===== src/rtl/digit_scan_ctrl.sv =====
// Purpose     : 2-digit time-multiplexed 7-segment scan (SHOW0, BLANK0, SHOW1, BLANK1) with a frame-synchronous update buffer.
// Latency     : an accepted update is displayed from the next BLANK1->SHOW0 edge; outputs decode registered state only.
// Backpressure: upd_rdy is low while the single-entry pending buffer is full; it frees on the frame commit.
//
// Ports:
//   clk, rst_n            clock (rising edge), asynchronous active-low reset
//   en                    scan enable; low parks the scan in a blanked BLANK1
//   upd_vld/upd_rdy       update handshake carrying upd_d0/upd_d1 (hex nibbles)
//   digit_sel             2'b00 digit 0, 2'b01 digit 1, 2'b10 encoder all-off
//   seg                   active-low {g,f,e,d,c,b,a}, 7'h7F = dark
//   frame_stb             single-cycle pulse in the first SHOW0 cycle of each frame
module digit_scan_ctrl #(
    parameter int DWELL_CYC = 100000,
    parameter int BLANK_CYC = 1000
) (
    input  logic       clk,
    input  logic       rst_n,
    input  logic       en,
    input  logic       upd_vld,
    output logic       upd_rdy,
    input  logic [3:0] upd_d0,
    input  logic [3:0] upd_d1,
    output logic [1:0] digit_sel,
    output logic [6:0] seg,
    output logic       frame_stb
);

    localparam int MAX_CYC = (DWELL_CYC > BLANK_CYC) ? DWELL_CYC : BLANK_CYC;
    localparam int CW      = $clog2(MAX_CYC + 1);

    localparam logic [CW-1:0] DWELL_LAST = CW'(DWELL_CYC - 1);
    localparam logic [CW-1:0] BLANK_LAST = CW'(BLANK_CYC - 1);

    typedef enum logic [1:0] {
        SHOW0  = 2'd0,
        BLANK0 = 2'd1,
        SHOW1  = 2'd2,
        BLANK1 = 2'd3
    } state_t;

    state_t        state_q, state_d;
    logic [CW-1:0] cnt_q, cnt_d;
    logic          last;

    logic [3:0]    shown_d0, shown_d1;
    logic [3:0]    pend_d0, pend_d1;
    logic          pend_full;
    logic          accept;
    logic          commit;

    function automatic logic [6:0] hex7(input logic [3:0] v);
        logic [6:0] s;
        case (v)
            4'h0: s = 7'h40;
            4'h1: s = 7'h79;
            4'h2: s = 7'h24;
            4'h3: s = 7'h30;
            4'h4: s = 7'h19;
            4'h5: s = 7'h12;
            4'h6: s = 7'h02;
            4'h7: s = 7'h78;
            4'h8: s = 7'h00;
            4'h9: s = 7'h10;
            4'hA: s = 7'h08;
            4'hB: s = 7'h03;
            4'hC: s = 7'h46;
            4'hD: s = 7'h21;
            4'hE: s = 7'h06;
            default: s = 7'h0E;
        endcase
        return s;
    endfunction

    // Last cycle of the current state; SHOW states use the dwell length.
    assign last = (state_q == SHOW0 || state_q == SHOW1) ? (cnt_q == DWELL_LAST)
                                                         : (cnt_q == BLANK_LAST);

    // Commit only when the scan really crosses the frame boundary, so a
    // disabled display never swaps in pending data.
    assign commit  = en && (state_q == BLANK1) && last && pend_full;
    assign upd_rdy = ~pend_full;
    assign accept  = upd_vld && upd_rdy;

    always_ff @(posedge clk or negedge rst_n) begin
        if (!rst_n) begin
            state_q <= BLANK1;
            cnt_q   <= '0;
        end else begin
            state_q <= state_d;
            cnt_q   <= cnt_d;
        end
    end

    always_comb begin
        state_d   = state_q;
        cnt_d     = cnt_q + 1'b1;
        digit_sel = 2'b10;
        seg       = 7'h7F;
        frame_stb = 1'b0;

        if (!en) begin
            // Park in BLANK1 so re-enable gives a full blanking gap before SHOW0.
            state_d = BLANK1;
            cnt_d   = '0;
        end else if (last) begin
            cnt_d = '0;
            case (state_q)
                SHOW0:   state_d = BLANK0;
                BLANK0:  state_d = SHOW1;
                SHOW1:   state_d = BLANK1;
                default: state_d = SHOW0;
            endcase
        end

        case (state_q)
            SHOW0: begin
                digit_sel = 2'b00;
                seg       = hex7(shown_d0);
                frame_stb = (cnt_q == '0);
            end
            SHOW1: begin
                digit_sel = 2'b01;
                seg       = hex7(shown_d1);
            end
            default: begin
                digit_sel = 2'b10;
                seg       = 7'h7F;
            end
        endcase
    end

    // Accept and commit are mutually exclusive (accept needs an empty buffer,
    // commit a full one), so an accept on the boundary edge lands in pending
    // and is shown one frame later.
    always_ff @(posedge clk or negedge rst_n) begin
        if (!rst_n) begin
            pend_full <= 1'b0;
            pend_d0   <= '0;
            pend_d1   <= '0;
            shown_d0  <= '0;
            shown_d1  <= '0;
        end else begin
            if (accept) begin
                pend_d0   <= upd_d0;
                pend_d1   <= upd_d1;
                pend_full <= 1'b1;
            end else if (commit) begin
                pend_full <= 1'b0;
            end
            if (commit) begin
                shown_d0 <= pend_d0;
                shown_d1 <= pend_d1;
            end
        end
    end

endmodule

===== config.mk =====
export PLATFORM = asap7
export DESIGN_NAME = digit_scan_ctrl
export DESIGN_NICKNAME = d
export VERILOG_FILES = /design/src/rtl/digit_scan_ctrl.sv
export SDC_FILE = /design/constraint.sdc
export NUM_CORES = 1
export LEC_CHECK = 0
export ABC_AREA = 1
export BUFFER_PORTS_ARGS = -buffer_cell BUFx2_ASAP7_75t_R
export CAP_MARGIN = 20
export CORE_MARGIN = 1.2
export CORE_UTILIZATION = 35
export CORNER = TC
export DETAILED_ROUTE_END_ITERATION = 10
export GPL_ROUTABILITY_DRIVEN = 0
export PLACE_DENSITY_LB_ADDON = 0.15
export SKIP_LAST_GASP = 1
export SLEW_MARGIN = 20
export SYNTH_ARGS = -nofsm -noshare
export SYNTH_HDL_FRONTEND = slang
export SYNTH_SLANG_ARGS = --single-unit

===== constraint.sdc =====
# times in ps, capacitances in fF
create_clock -name clk -period 378 [get_ports clk]
set_input_delay 37.8 -clock clk [delete_from_list [all_inputs] [get_ports clk]]
set_output_delay 37.8 -clock clk [all_outputs]
set_load 3 [all_outputs]

===== asap7_excerpts/config.mk =====
# Some lines of asap7/config.mk
# The design's config.mk overrides what is set with ?=.
export DONT_USE_CELLS          = *x1p*_ASAP7* *xp*_ASAP7*
export DONT_USE_CELLS          += SDF* ICG*
export PLACE_DENSITY ?= 0.60
export MIN_ROUTING_LAYER       ?= M2
export MIN_CLK_ROUTING_LAYER   ?= M4
export MAX_ROUTING_LAYER       ?= M7

===== asap7_excerpts/tech.lef =====
# Some lines of asap7/lef/asap7_tech_1x_201209.lef
LAYER M2
  TYPE ROUTING ;
  DIRECTION HORIZONTAL ;
  WIDTH 0.018 ;
  PITCH 0.045 0.036 ;
END M2
LAYER M3
  TYPE ROUTING ;
  DIRECTION VERTICAL ;
  PITCH 0.036 ;
  WIDTH 0.018 ;
END M3
LAYER M4
  TYPE ROUTING ;
  DIRECTION HORIZONTAL ;
  PITCH 0.048 ;
  WIDTH 0.024 ;
END M4
LAYER M5
  TYPE ROUTING ;
  DIRECTION VERTICAL ;
  PITCH 0.048 ;
  WIDTH 0.024 ;
END M5
LAYER M6
  TYPE ROUTING ;
  DIRECTION HORIZONTAL ;
  PITCH 0.064 ;
  WIDTH 0.032 ;
END M6
LAYER M7
  TYPE ROUTING ;
  DIRECTION VERTICAL ;
  PITCH 0.064 ;
  WIDTH 0.032 ;
  TYPE ROUTING ;
  DIRECTION VERTICAL ;
END M7
# Some lines of asap7/lef/asap7sc7p5t_28_R_1x_220121a.lef
SITE asap7sc7p5t
  CLASS CORE ;
  SIZE 0.054 BY 0.270 ;
END asap7sc7p5t

===== asap7_excerpts/setRC.tcl =====
# Some lines of asap7/setRC.tcl
# kohm/um and fF/um, for estimates until the routed wires are extracted.
set_layer_rc -layer M2 -resistance 4.62311E-02 -capacitance 1.84542E-01
set_layer_rc -layer M3 -resistance 3.63251E-02 -capacitance 1.53955E-01
set_layer_rc -layer M4 -resistance 2.03083E-02 -capacitance 1.89434E-01
set_layer_rc -layer M5 -resistance 1.93005E-02 -capacitance 1.71593E-01
set_layer_rc -layer M6 -resistance 1.18619E-02 -capacitance 1.76146E-01
set_layer_rc -layer M7 -resistance 1.25311E-02 -capacitance 1.47030E-01
set_wire_rc -signal -resistance 3.23151E-02 -capacitance 1.73323E-01
set_wire_rc -clock -resistance 5.13971E-02 -capacitance 1.44549E-01

===== asap7_excerpts/cells.lib =====
/* An excerpt, not the whole library; the values are those that the flow read. Cells: for some kinds
   of gate, the type with the most total area after synthesis of the first run. It also covers part
   of the worst setup path after synthesis of the first run. Some of that path's arcs have their
   delay table, in full. The other tables are samples, cut to their first index points. Units and
   nominal conditions, the same in each file, are given once. Other cells, attributes and tables are
   omitted. */
/* asap7/lib/NLDM/asap7sc7p5t_AO_RVT_TT_nldm_211120.lib.gz */
library (asap7sc7p5t_AO_RVT_TT_nldm_211120) {
  delay_model : table_lookup;
  capacitive_load_unit (1,ff);
  leakage_power_unit : "1pW";
  time_unit : "1ps";
  voltage_unit : "1V";
  nom_temperature : 25;
  nom_voltage : 0.7;
  operating_conditions (PVT_0P7V_25C) {
    process : 1;
    temperature : 25;
    voltage : 0.7;
  }
  cell (AOI21x1_ASAP7_75t_R) {
    area : 0.11664;
    leakage_power () {
      value : 126.959;
    }
    pin (Y) {
      direction : output;
      function : "(!A1 * !B) + (!A2 * !B)";
      max_capacitance : 23.04;
    }
    pin (A1) {
      direction : input;
      capacitance : 1.11252;
    }
    pin (A2) {
      direction : input;
      capacitance : 0.963289;
    }
    pin (B) {
      direction : input;
      capacitance : 1.13437;
    }
  }
}
/* asap7/lib/NLDM/asap7sc7p5t_INVBUF_RVT_TT_nldm_220122.lib.gz */
library (asap7sc7p5t_INVBUF_RVT_TT_nldm_211120) {
  lu_table_template (delay_template_7x7_x1) {
    variable_1 : input_net_transition;
    variable_2 : total_output_net_capacitance;
  }
  cell (INVx2_ASAP7_75t_R) {
    area : 0.05832;
    pin (Y) {
      direction : output;
      function : "!A";
      max_capacitance : 92.16;
      timing () {
        related_pin : "A";
        timing_sense : negative_unate;
        timing_type : combinational;
        cell_rise (delay_template_7x7_x1) {
          index_1 ("5, 10, 20, 40, 80, 160, 320");
          index_2 ("1.44, 2.88, 5.76, 11.52, 23.04, 46.08, 92.16");
          values ( \
            "6.49347, 9.41474, 15.2047, 26.5584, 49.3146, 94.8683, 185.85", \
            "8.27935, 11.1874, 16.9408, 28.3718, 51.0889, 96.5722, 187.521", \
            "11.0707, 14.8192, 20.7805, 32.1129, 54.7735, 100.292, 191.147", \
            "14.8689, 20.0835, 27.8112, 39.6002, 62.1793, 107.58, 198.812", \
            "20.0249, 27.2426, 38.1003, 53.869, 77.4781, 122.866, 213.88", \
            "27.0267, 36.9854, 52.263, 74.0819, 105.708, 153.744, 243.782", \
            "36.7686, 50.5268, 71.2707, 101.886, 145.512, 209.626, 305.512" \
          );
        }
      }
    }
    pin (A) {
      direction : input;
      capacitance : 1.19281;
    }
  }
}
/* asap7/lib/NLDM/asap7sc7p5t_OA_RVT_TT_nldm_211120.lib.gz */
library (asap7sc7p5t_OA_RVT_TT_nldm_211120) {
  lu_table_template (delay_template_7x7_x1) {
    variable_1 : input_net_transition;
    variable_2 : total_output_net_capacitance;
  }
  cell (OAI21x1_ASAP7_75t_R) {
    area : 0.11664;
    pin (Y) {
      direction : output;
      function : "(!A1 * !A2) + (!B)";
      max_capacitance : 46.08;
      timing () {
        related_pin : "A2";
        timing_sense : negative_unate;
        timing_type : combinational;
        cell_rise (delay_template_7x7_x1) {
          index_1 ("5, 10, 20, 40, 80, 160, 320");
          index_2 ("0.72, 1.44, 2.88, 5.76, 11.52, 23.04, 46.08");
          values ( \
            "10.3322, 13.1683, 18.7966, 29.9517, 52.2451, 96.7766, 185.788", \
            "11.6909, 14.5349, 20.1832, 31.3675, 53.6559, 98.1501, 187.188", \
            "14.1583, 17.2087, 22.8561, 34.0502, 56.3046, 100.952, 189.98", \
            "17.7709, 21.4119, 27.9083, 39.3948, 61.8334, 106.403, 195.057", \
            "22.9054, 27.3503, 35.5232, 49.1045, 72.5953, 117.166, 206.036", \
            "29.9966, 36.0839, 46.4939, 63.1631, 91.4179, 138.746, 228.205", \
            "40.5997, 48.6266, 61.9226, 83.4973, 119.041, 175.968, 270.975" \
          );
        }
      }
    }
    pin (A1) {
      direction : input;
      capacitance : 1.1124;
    }
    pin (A2) {
      direction : input;
      capacitance : 0.952497;
    }
    pin (B) {
      direction : input;
      capacitance : 1.25069;
    }
  }
}
/* asap7/lib/NLDM/asap7sc7p5t_SEQ_RVT_TT_nldm_220123.lib */
library (asap7sc7p5t_SEQ_RVT_TT_nldm_220123) {
  power_lut_template (passive_power_template_7x1) {
    variable_1 : input_transition_time;
  }
  cell (DFFASRHQNx1_ASAP7_75t_R) {
    area : 0.37908;
    leakage_power () {
      value : 288.555;
    }
    pin (QN) {
      direction : output;
      function : "IQN";
      max_capacitance : 46.08;
    }
    pin (CLK) {
      direction : input;
      capacitance : 0.462899;
      internal_power () {
        when : "(!D * !RESETN * !SETN * !QN)";
        rise_power (passive_power_template_7x1) {
          index_1 ("5, 10, 20");
          values ( \
            "0.267014, 0.264108, 0.259228" \
          );
        }
      }
    }
    pin (D) {
      direction : input;
      capacitance : 0.561679;
    }
    pin (RESETN) {
      direction : input;
      capacitance : 0.73979;
    }
    pin (SETN) {
      direction : input;
      capacitance : 1.07945;
    }
    ff (IQN,IQNN) {
      clear : "!SETN";
      clocked_on : "CLK";
      next_state : "!D";
      preset : "!RESETN";
    }
  }
}
/* asap7/lib/NLDM/asap7sc7p5t_SIMPLE_RVT_TT_nldm_211120.lib.gz */
library (asap7sc7p5t_SIMPLE_RVT_TT_nldm_211120) {
  lu_table_template (delay_template_7x7_x1) {
    variable_1 : input_net_transition;
    variable_2 : total_output_net_capacitance;
  }
  power_lut_template (power_template_7x7_x1) {
    variable_1 : input_transition_time;
    variable_2 : total_output_net_capacitance;
  }
  cell (AND3x1_ASAP7_75t_R) {
    area : 0.08748;
    leakage_power () {
      value : 100.76;
    }
    pin (Y) {
      direction : output;
      function : "(A * B * C)";
      max_capacitance : 46.08;
    }
    pin (A) {
      direction : input;
      capacitance : 0.589755;
    }
    pin (B) {
      direction : input;
      capacitance : 0.553015;
    }
    pin (C) {
      direction : input;
      capacitance : 0.55229;
    }
  }
  cell (NAND2x1_ASAP7_75t_R) {
    area : 0.08748;
    leakage_power () {
      value : 91.2355;
    }
    pin (Y) {
      direction : output;
      function : "(!A) + (!B)";
      max_capacitance : 46.08;
    }
    pin (A) {
      direction : input;
      capacitance : 0.990183;
    }
    pin (B) {
      direction : input;
      capacitance : 0.990331;
    }
  }
  cell (NAND3x2_ASAP7_75t_R) {
    area : 0.2916;
    pin (Y) {
      direction : output;
      function : "(!A) + (!B) + (!C)";
      max_capacitance : 92.16;
      timing () {
        related_pin : "C";
        timing_sense : negative_unate;
        timing_type : combinational;
        cell_rise (delay_template_7x7_x1) {
          index_1 ("5, 10, 20, 40, 80, 160, 320");
          index_2 ("1.44, 2.88, 5.76, 11.52, 23.04, 46.08, 92.16");
          values ( \
            "14.5076, 17.5812, 23.5632, 35.2645, 58.4148, 104.483, 196.459", \
            "16.2446, 19.3712, 25.4416, 37.1671, 60.2632, 106.31, 198.269", \
            "19.8865, 22.8768, 28.9642, 40.6986, 63.8066, 109.8, 201.717", \
            "26.763, 30.3928, 36.5125, 48.3052, 71.2687, 117.088, 208.918", \
            "37.1253, 41.7098, 49.9262, 63.3462, 86.698, 132.53, 224.013", \
            "51.8465, 57.9466, 69.4305, 87.5269, 116.533, 163.025, 253.847", \
            "74.2988, 82.8492, 97.5726, 121.393, 161.197, 221.736, 315.559" \
          );
        }
      }
    }
    pin (A) {
      direction : input;
      capacitance : 2.64384;
    }
    pin (B) {
      direction : input;
      capacitance : 2.58437;
    }
    pin (C) {
      direction : input;
      capacitance : 2.38467;
    }
  }
  cell (NOR2x1_ASAP7_75t_R) {
    area : 0.08748;
    leakage_power () {
      value : 82.0628;
    }
    pin (Y) {
      direction : output;
      function : "(!A * !B)";
      max_capacitance : 46.08;
      internal_power () {
        related_pin : "B";
        rise_power (power_template_7x7_x1) {
          index_1 ("5, 10");
          index_2 ("0.72, 1.44, 2.88");
          values ( \
            "0.228081, 0.232551, 0.235763", \
            "0.22085, 0.227728, 0.229636" \
          );
        }
      }
    }
    pin (A) {
      direction : input;
      capacitance : 1.00136;
    }
    pin (B) {
      direction : input;
      capacitance : 1.01718;
    }
  }
}

Word-level counts from Yosys, hierarchy flattened:

Memories as Yosys holds them, arrays and structs flattened.
Index checks and enable logic that the tools add are counted.

* bits in registers: 36
* ROM bits: 224
* bits of input ports: 12
* output and inout port bits: 11
* logic and storage cells: 36
* memories: 2

Memories
* (no name shown): words 16, bits a word 7, rd ports 1, clocked after Yosys merged registers in 0, write ports 0, RTL line 53 `case (v)`
* (no name shown): words 16, bits a word 7, rd ports 1, clocked after Yosys merged registers in 0, write ports 0, RTL line 53

* add/subtract/negate cells: 1
* equality and inequality tests: 6
* muxes and demuxes: 11
* bitwise logic cells: 1
* reduce and logical (&&, ||, !) cells: 8

Operators by type and width (count)
* $mux W17: 2
* $add A17 B1 Y17 const B: 1
* $eq A17 B10 Y1 const B: 1
* $eq A17 B17 Y1 const B: 1
* $logic_not A17 Y1: 1
* $pmux W7 S2: 1
* $pmux W2 S3: 1
* $eq A2 B2 Y1 const B: 2
* $logic_and A1 B1 Y1: 4
* $mux W1: 4
* $mux W2: 2
* $pmux W2 S2: 1
* $eq A2 B1 Y1 const B: 1
* $logic_not A2 Y1: 1
* $ne A2 B1 Y1 const B: 1
* $reduce_bool A2 Y1: 1
* $logic_or A1 B1 Y1: 1
* $not A1 Y1: 1

Depth between registers and ports, before layout:

Gate-level depths: netlist of the first run.

* depth after elaboration: 7
* depth in mapped cells: 9
* depth with buffers taken out: 8

Worst setup path after synthesis of the first run:

No wires, ideal clock.

* kind: register to register
* from: register cnt_q[11]
* to: register pend_full
* library setup time: 28.0 ps
* arrival time: 232.5 ps
* data required time: 350.0 ps
* setup slack: 117.5 ps
* stages on the path, launching flop included: 8
* buffers on the path: 0
* period minus slack after synthesis: 260.5 ps
* cell sequence: DFFASRHQNx1 > INVx2 > NOR2x2 > NAND2x2 > INVx2 > NAND3x2 > NOR2x2 > OAI21x1

* word-level cells in the longest chain between the ends: 5
* elaborated cells on any way between the ends: 6
* classes of those cells: eq/ne (2); mux (1); reduce/logical (3)

RTL lines
* start, declared: RTL line 42 `logic [CW-1:0] cnt_q, cnt_d;`
* start signal, assigned: RTL line 90 `cnt_q <= cnt_d;`
* $eq A17 B10 Y1 / $eq A17 B17 Y1 (equally long branches): RTL line 76, 75
* $mux W1 (*): RTL line 75 `assign last = (state_q == SHOW0 || state_q == SHOW1) ? (cnt_q == DWELL_LAST)`
* $logic_and A1 B1 Y1 (*) (2 in series): RTL line 80 `assign commit = en && (state_q == BLANK1) && last && pend_full;`
* $reduce_bool A2 Y1 (no line) (*)
* end signal, assigned: RTL line 137 `pend_full <= 1'b0;`
* end signal, assigned: RTL line 146 `pend_full <= 1'b1;`
* end signal, assigned: RTL line 148 `pend_full <= 1'b0;`
* end, declared: RTL line 47 `logic pend_full;`

Mark *: on every way between the ends. The rest lies on a longest branch, timed or not.
A chain may end at the register's enable or synchronous reset.

Worst setup path after layout of the first run:

* from: register shown_d0[1]
* to: output port seg[0]

* word-level cells in the longest chain between the ends: 2

RTL lines
* start, declared: RTL line 45 `logic [3:0] shown_d0, shown_d1;`
* start signal, assigned: RTL line 151 `shown_d0 <= pend_d0;`
* $mem_v2 Z16 W7
* $pmux W7 S2: RTL line 115 `case (state_q)`
* end, declared: RTL line 24 `output logic [6:0] seg,`

No other way between the ends.

Use of the excerpt's cells after synthesis of the first run:

Instances and area
* DFFASRHQNx1: count 36, area 13.647 µm²
* NOR2x1: count 56, area 4.899 µm²
* AND3x1: count 23, area 2.012 µm²
* NAND2x1: count 23, area 2.012 µm²
* AOI21x1: count 17, area 1.983 µm²
* OAI21x1: count 8, area 0.933 µm²
* NAND3x2: count 2, area 0.583 µm²
* INVx2: count 3, area 0.175 µm²
* types not in the excerpt (26): count 144, area 14.128 µm²
* total: count 312, area 40.372 µm²

Slew, load and delay along the worst setup path after synthesis of the first run:

No wires, ideal clock.

* kind: register to register
* clock arrival at the launching flip-flop: 0.0 ps

Arcs
* DFFASRHQNx1: arc CLK to QN, edges rise to fall, slew at the input 0.0 ps, fanout 4, output load 3.30 fF, arc delay 67.5 ps
* INVx2: arc A to Y, edges fall to rise, slew at the input 40.9 ps, fanout 3, output load 3.59 fF, arc delay 22.2 ps
* NOR2x2: arc B to Y, edges rise to fall, slew at the input 25.7 ps, fanout 1, output load 2.04 fF, arc delay 14.3 ps
* NAND2x2: arc B to Y, edges fall to rise, slew at the input 21.7 ps, fanout 3, output load 3.38 fF, arc delay 18.5 ps
* INVx2: arc A to Y, edges rise to fall, slew at the input 22.3 ps, fanout 1, output load 2.27 fF, arc delay 12.0 ps
* NAND3x2: arc C to Y, edges fall to rise, slew at the input 12.8 ps, fanout 9, output load 12.58 fF, arc delay 40.3 ps
* NOR2x2: arc B to Y, edges rise to fall, slew at the input 69.1 ps, fanout 9, output load 9.07 fF, arc delay 40.1 ps
* OAI21x1: arc A2 to Y, edges fall to rise, slew at the input 46.3 ps, fanout 1, output load 0.56 fF, arc delay 17.8 ps

* arrival time: 232.5 ps
* data required time: 350.0 ps
* setup slack: 117.5 ps

==> run_results.csv, run 1 <==
group,metric,value,unit
synthesis,synth-simple-area-share,38.2,%
critical_path,worstPathRequired,340,ps
floorplanning,rows,39,
power_and_ir_drop,power_frac_comb,8.7,%
global_routing,grt_util_m4,1.69,%
synthesis,synth_cells,312,
floorplanning,initial_core_util,35.9,%
place,port_buffers,22,
critical_path,worstPathMaxFanout,6,
cts,clk_pin_slew,22,ps
synthesis,synth_xor_xnor_area_share,3.58,%
detailed_routing,detail_route.wl_per_cell,1.63,um
critical_path,r2r_cells,6,
synthesis,syn_avg_cell_area,0.129,um2
run_status,run_status,"finished clean",
layout,antennaDiodeCount,0,
power_and_ir_drop,netSwitchingPower,48.0,uW
place,place_area,44.6,um2
global_routing,grt_max_degree,37,
synthesis,synthTopCellsByArea,"DFFASRHQNx1, NOR2x1, NOR3x1",
power_and_ir_drop,p_leak,0.0352,uW
flow_run,maxCapViolations,0,
synthesis,synth_compound_area_share,16.0,%
global_routing,busiest_layer,"M2",
synthesis,synthArstFlopShare,100,%
cts,clockBufferDepth,2,
timing,setup_violations,0,
timing,hold_violations,0,
layout,multi_input_area,23.4,um2
layout,area_growth,12.5,%
power_and_ir_drop,ir_drop,1.54,mV
layout,fill_cells,618,
synthesis,synth_top_area_share,33.8,%
floorplanning,core_area,113,um2
synthesis,synth_flop_cell,"DFFASRHQNx1",
floorplanning,io_pins,23,
synthesis,ys_seq_area_share,33.8,%
synthesis,ys_types,34,
detailed_routing,ant_nets,0,
power_and_ir_drop,p_int,107,uW
cts,cts_tree,"done",
global_routing,use_m2,13.1,%
timing,min_period_over_period,91.6,%
timing,grt_setup_unrepaired,"false",
global_routing,m3_usage,9.63,%
layout,regArea,13.6,um2
power_and_ir_drop,switching_share,30.9,%
global_routing,grt_util_all_layers,5.30,%
synthesis,ys_top_cells_by_count,"NOR2x1, DFFASRHQNx1, INVx1",
synthesis,syn_area,40.4,um2
detailed_routing,drt-vias-per-instance,6.09,
layout,final_layout_size_suffix_gt1_share,20.3,%
power_and_ir_drop,power_density,3420,mW/mm2
worst_hold_path,holdCritPathClass,"in2reg",
detailed_routing,drc_errors,0,
critical_path,reg2reg_to,"shown_d1[2]$_DFFE_PN0P_",
critical_path,rr_startpoint,"cnt_q[6]$_DFF_PN0_",
detailed_routing,wirelength,719,um
cts,worstSkewPairLatency,55,ps
critical_path,cp_cell_sequence,"INVx1 > NOR2x1 > OR3x1 > OA21x2 > AOI21x1 > NOR2x1 > BUFx2",
cts,htree_levels,2,
layout,stdcell_area,45.4,um2
global_routing,grt-ovfl-total,0,
timing,hold_slack,4.98,ps
detailed_routing,via_count,2692,
layout,fin_util,40.3,%
cts,root_buffer,"BUFx4",
floorplanning,die_w,13.1,um
detailed_routing,drt_iter0_markers,61,
power_and_ir_drop,seqPwrFrac,43.3,%
cts,postCtsHoldBufs,0,
power_and_ir_drop,p_clk_share,48.0,%
cts,cts_setup_buffers,0,
synthesis,yosys_warnings,1,
cts,cts_buffers,5,
critical_path,end_kind,"primary output",
critical_path,arrival,308,ps
critical_path,r2r_setup_slack,84,ps
floorplanning,die-area,173,um2
critical_path,start_kind,"register",
detailed_routing,drt_first_pass_iters,4,
timing,relSlewSlack,47.0,%
synthesis,yosysTopAreaCell,"DFFASRHQNx1",
synthesis,synth_comb_area_leader,"simple AND/OR/NAND/NOR gates",
synthesis,ys_ff_latch,36,
place,dp_hpwl,554,um
synthesis,synthAdderAreaFrac,0,%
critical_path,crit_path_frequent_cell,"NOR2x1",
global_routing,grt_pass1_wl,1.22,mm
critical_path,critPathKind,"reg2out",
timing,fin_crit,346,ps
global_routing,grt_pass1_vias,2592,
timing,tightest_slew,169,ps
cts,cts_resized,0,
critical_path,max_stage_delay,82,ps
timing,finalMaxSlewViolations,0,
floorplanning,die_height,13.1,um
layout,layout.nets,375,
timing,fin_setup_tns,0,ps
cts,cts.sinks,36,
timing,clock_skew,3.43,ps
power_and_ir_drop,total_power,155,uW
timing,fmax,2890,MHz
synthesis,yosysMostFrequentCell,"NOR2x1",
critical_path,crit_end,"seg[0]",
critical_path,cp_slowest_cell,"DFFASRHQNx1",
critical_path,cp-startpoint,"shown_d0[1]$_DFFE_PN0P_",
[kinds of logic (layout without fill, tap and decap cells)]
kind of cell | Yosys count | count (layout)
AND/OR/NAND/NOR | 151 | 151
XOR/XNOR | 9 | 9
other | 1 | 36
flip-flops | 36 | 36
AO/OA/AOI/OAI | 60 | 60
buffers and inverters | 55 | 72
[registers in the layout (all words and copies together) (netlist names)]
| signal | flops |
|---|---|
| cnt_q | 17 |
| pend_d1 | 4 |
| pend_d0 | 4 |
| state_q | 2 |
| pend_full | 1 |
| shown_d1 | 4 |
| shown_d0 | 4 |
[stage by stage]
step           instances  worst slack [ps]
2_1_floorplan        347               117
3_3_place_gp         434              85.6
3_5_place_dp         434              81.9
4_1_cts              442              30.5
5_1_grt              442              19.3
6_report             442              31.8
[cell usage in the layout (no fill, tap or decap), drive strengths merged, types with 14 or more instances in the layout]
master / n
AND3: 23
AO21: 20
AOI21: 17
BUF: 32
DFFASRHQN: 36
INV: 40
NAND2: 26
NOR2: 60
NOR3: 14
TIEHI: 36
[worst min-delay path by stage]
| stage | start | endpoint | slack (ps) | cells past startpoint |
|---|---|---|---|---|
| global placement | en | state_q[0]$_DFFE_PN1P_ | 67 | 2 |
| floorplan | rst_n | state_q[0]$_DFFE_PN1P_ | 11 | 0 |
| detailed placement | en | state_q[0]$_DFFE_PN1P_ | 67 | 2 |
| global route | en | state_q[0]$_DFFE_PN1P_ | 4 | 2 |
| CTS | en | state_q[0]$_DFFE_PN1P_ | 3 | 2 |
| finish | en | state_q[0]$_DFFE_PN1P_ | 5 | 2 |
[area by class of cell]
type,count,area share [%]
Clock buffer,8,1.83
Inverter,40,4.27
Multi-Input combinational cell,220,51.4
Sequential cell,36,30.1
Tap cell,78,5.01
Tie cell,36,3.47
Timing Repair Buffer,24,3.92
[power groups by stage]
stage | Combinational [uW] | Sequential (uW) | Clock, uW
after floorplan | 9.09 | 69.2 | 0
after global placement | 13.6 | 69.4 | 0
after detailed placement | 13.6 | 69.4 | 0
after CTS | 13.6 | 67.3 | 76.5
after global routing | 14.7 | 67.3 | 79.7
final | 13.6 | 67.3 | 74.5
[worst max-delay path: cells and delay by family (launching register included)]
family | cells | cell delay, ps
flip-flops | 1 | 82
AND/OR/NAND/NOR | 3 | 77
buffers and inverters | 2 | 61
AO/OA/AOI/OAI | 2 | 32
[routing by layer]
metal / wire, um / part of all wire (%) / vias to the layer above
M4: 33 / 4.6 / 13
M1: - / - / 1073
M6: 0 / 0 / 0
M7: 0 / 0 / -
M2: 339 / 47 / 1534
M3: 329 / 46 / 72
M5: 16 / 2.2 / 0
Note: power is estimated with default switching activity, not from simulation.
==> inputs of run 2 (changes only) <==
--- a/config.mk
+++ b/config.mk
@@ -14,6 +14,7 @@
 export DETAILED_ROUTE_END_ITERATION = 10
 export GPL_ROUTABILITY_DRIVEN = 0
 export PLACE_DENSITY_LB_ADDON = 0.15
+export RECOVER_POWER = 100
 export SKIP_LAST_GASP = 1
 export SLEW_MARGIN = 20
 export SYNTH_ARGS = -nofsm -noshare
==> run 2 against run 1 <==
Clock power hardly changed. Hold slack worse by 0.33 ps. Global-route usage stayed put. Final area is 0.90% lower. Highest routed layer unchanged. Non-clock buffer count stayed put. Clock-buffer cell count stayed put. Register-to-register slack worse by 56 ps. Critical path type unchanged. Sequential cell count stayed put. Maximum frequency is 1.1% lower. Power is 0.19% lower.
==> run_results.csv, run 2 (same netlist as run 1, synthesis figures left out) <==
group,metric,value,unit
critical_path,worstPathMaxFanout,9,
critical_path,cp_cell_sequence,"BUFx2 > INVx11 > NOR2x1 > INVx1 > AO221x1 > OA21x2 > BUFx2",
timing,tightest_slew,167,ps
layout,area_growth,11.4,%
detailed_routing,drc_errors,0,
power_and_ir_drop,switching_share,30.8,%
layout,largest_reg_flops,17,
detailed_routing,wirelength,721,um
timing,setup_violations,0,
layout,final_common_cell,"NOR2x1",
cts,cts.sinks,36,
cts,root_buffer,"BUFx4",
detailed_routing,wl_m2,343,um
critical_path,cp_slowest_cell,"DFFASRHQNx1",
floorplanning,die-area,173,um2
layout,final_layout_size_suffix_gt1_share,18.7,%
critical_path,worstPathRequired,340,ps
detailed_routing,ant_nets,0,
power_and_ir_drop,seqPwrFrac,43.3,%
power_and_ir_drop,power_frac_comb,8.6,%
worst_hold_path,holdCritPathClass,"in2reg",
run_status,run_status,"finished clean",
layout,finalNonFillerCells,442,
floorplanning,core_area,113,um2
power_and_ir_drop,p_leak,0.0348,uW
place,place_inst,434,
global_routing,grt_pass1_wl,1.22,mm
timing,clock_skew,3.44,ps
timing,fin_setup_tns,0,ps
critical_path,path_buf_inv,4,
detailed_routing,drt-vias-per-instance,6.07,
detailed_routing,via_count,2684,
critical_path,crit_path_frequent_cell,"BUFx2",
power_and_ir_drop,ir_drop,1.54,mV
critical_path,max_stage_delay,56,ps
layout,final_cell_mix,"NOR2x1, INVx1, DFFASRHQNx1, TIEHIx1, BUFx2",
cts,htree_levels,2,
timing,finalMaxSlewViolations,0,
timing,hold_violations,0,
detailed_routing,drt_iter0_markers,57,
floorplanning,initial_core_util,35.9,%
global_routing,grt_util_all_layers,5.30,%
cts,cts_resized,0,
power_and_ir_drop,p_int,107,uW
power_and_ir_drop,netSwitchingPower,47.7,uW
layout,stdcell_area,45.0,um2
cts,postCtsHoldBufs,0,
global_routing,grt_pass1_vias,2592,
cts,cts_buffers,5,
layout,layout.nets,375,
critical_path,critPathTopFamily,"buffers and inverters",
critical_path,end_kind,"primary output",
detailed_routing,drt_first_pass_iters,4,
global_routing,grt_max_degree,37,
critical_path,critPathKind,"reg2out",
cts,cts_tree,"done",
layout,antennaDiodeCount,0,
timing,fmax,2860,MHz
floorplanning,io_pins,23,
power_and_ir_drop,p_clk_share,48.1,%
timing,relSlewSlack,47.9,%
flow_run,maxCapViolations,0,
floorplanning,die_height,13.1,um
power_and_ir_drop,power_density,3450,mW/mm2
layout,largest-register,"cnt_q",
global_routing,grt-ovfl-total,0,
cts,clk_pin_slew,22,ps
cts,clockBufferDepth,2,
place,port_buffers,22,
critical_path,arrival,312,ps
cts,worstSkewPairLatency,55,ps
critical_path,r2r_setup_slack,28,ps
timing,min_period_over_period,92.6,%
detailed_routing,route.m3.wl,329,um
place,dp_hpwl,554,um
detailed_routing,dr_wl_m4,31,um
place,place_area,44.6,um2
timing,grt_setup_unrepaired,"false",
timing,fin_crit,350,ps
cts,cts_setup_buffers,0,
detailed_routing,detail_route.wl_per_cell,1.63,um
floorplanning,die_w,13.1,um
critical_path,start_kind,"register",
floorplanning,rows,39,
==> run 2: cell types whose count changed in the layout (fill, tap and decap cells not counted), moves of 2 or more <==
cell,previous run,this run
BUFx2,24,26
NOR2x2,4,1
NOR2x1,56,59
BUFx3,2,0
==> run 2: path summary, 6_finish.rpt <==
path | start | end | cells after the start
setup reg to reg | cnt_q[6]$_DFF_PN0_ | shown_d1[3]$_DFFE_PN0P_ | 6
max in group asynchronous | rst_n | state_q[0]$_DFFE_PN1P_ | 1
hold / removal | en | state_q[0]$_DFFE_PN1P_ | 2
min in group asynchronous | rst_n | shown_d1[1]$_DFFE_PN0P_ | 1
setup / recovery | state_q[0]$_DFFE_PN1P_ | seg[6] | 7
hold reg to reg | pend_d0[3]$_DFFE_PN0P_ | pend_d0[3]$_DFFE_PN0P_ | 2
==> run 2: metal layers <==
metal | part of all wire, % | vias up | track usage, %
M2 | 48 | 1528 | 13.1
M1 | - | 1074 | -
M3 | 46 | 69 | 9.63
M5 | 2.2 | 0 | 1.46
M4 | 4.3 | 13 | 1.69
M6 | 0 | 0 | 0
M7 | 0 | - | 0
==> run 2: power groups by stage <==
stage,clock network [uW],logic [uW],registers (uW)
floorplan,0,9.09,69.2
global placement,0,13.6,69.4
detailed placement,0,13.6,69.4
CTS,76.5,13.6,67.3
global route,79.7,14.6,67.2
finish,74.6,13.4,67.1
==> run 2: cell type report <==
cell class | count | area (um2)
fill | 620 | 67.6
tie | 36 | 1.57
timing repair buffer | 24 | 1.75
tap | 78 | 2.27
multi-input combinational | 220 | 23.0
inverter | 40 | 1.92
clock buffer | 8 | 0.831
sequential | 36 | 13.6
==> run 2: worst register-to-register path, delay by kind of cell (launching register included) <==
kind,cells,stage delay [ps]
AND/OR/NAND/NOR,5,202
flip-flops,1,88
buffers and inverters,1,43
==> run 2: metrics by stage <==
stage | power [uW] | hold slack, ps | setup slack [ps] | util, %
floorplan | 78.3 | 11.1 | 117 | -
global placement | 82.9 | 66.8 | 85.6 | 39.6
detailed placement | 83.0 | 66.7 | 81.9 | 39.6
CTS | 157 | 3.26 | 30.5 | 40.3
global route | 161 | 4.06 | 11.5 | 40.0
finish | 155 | 4.65 | 28.0 | 40.0
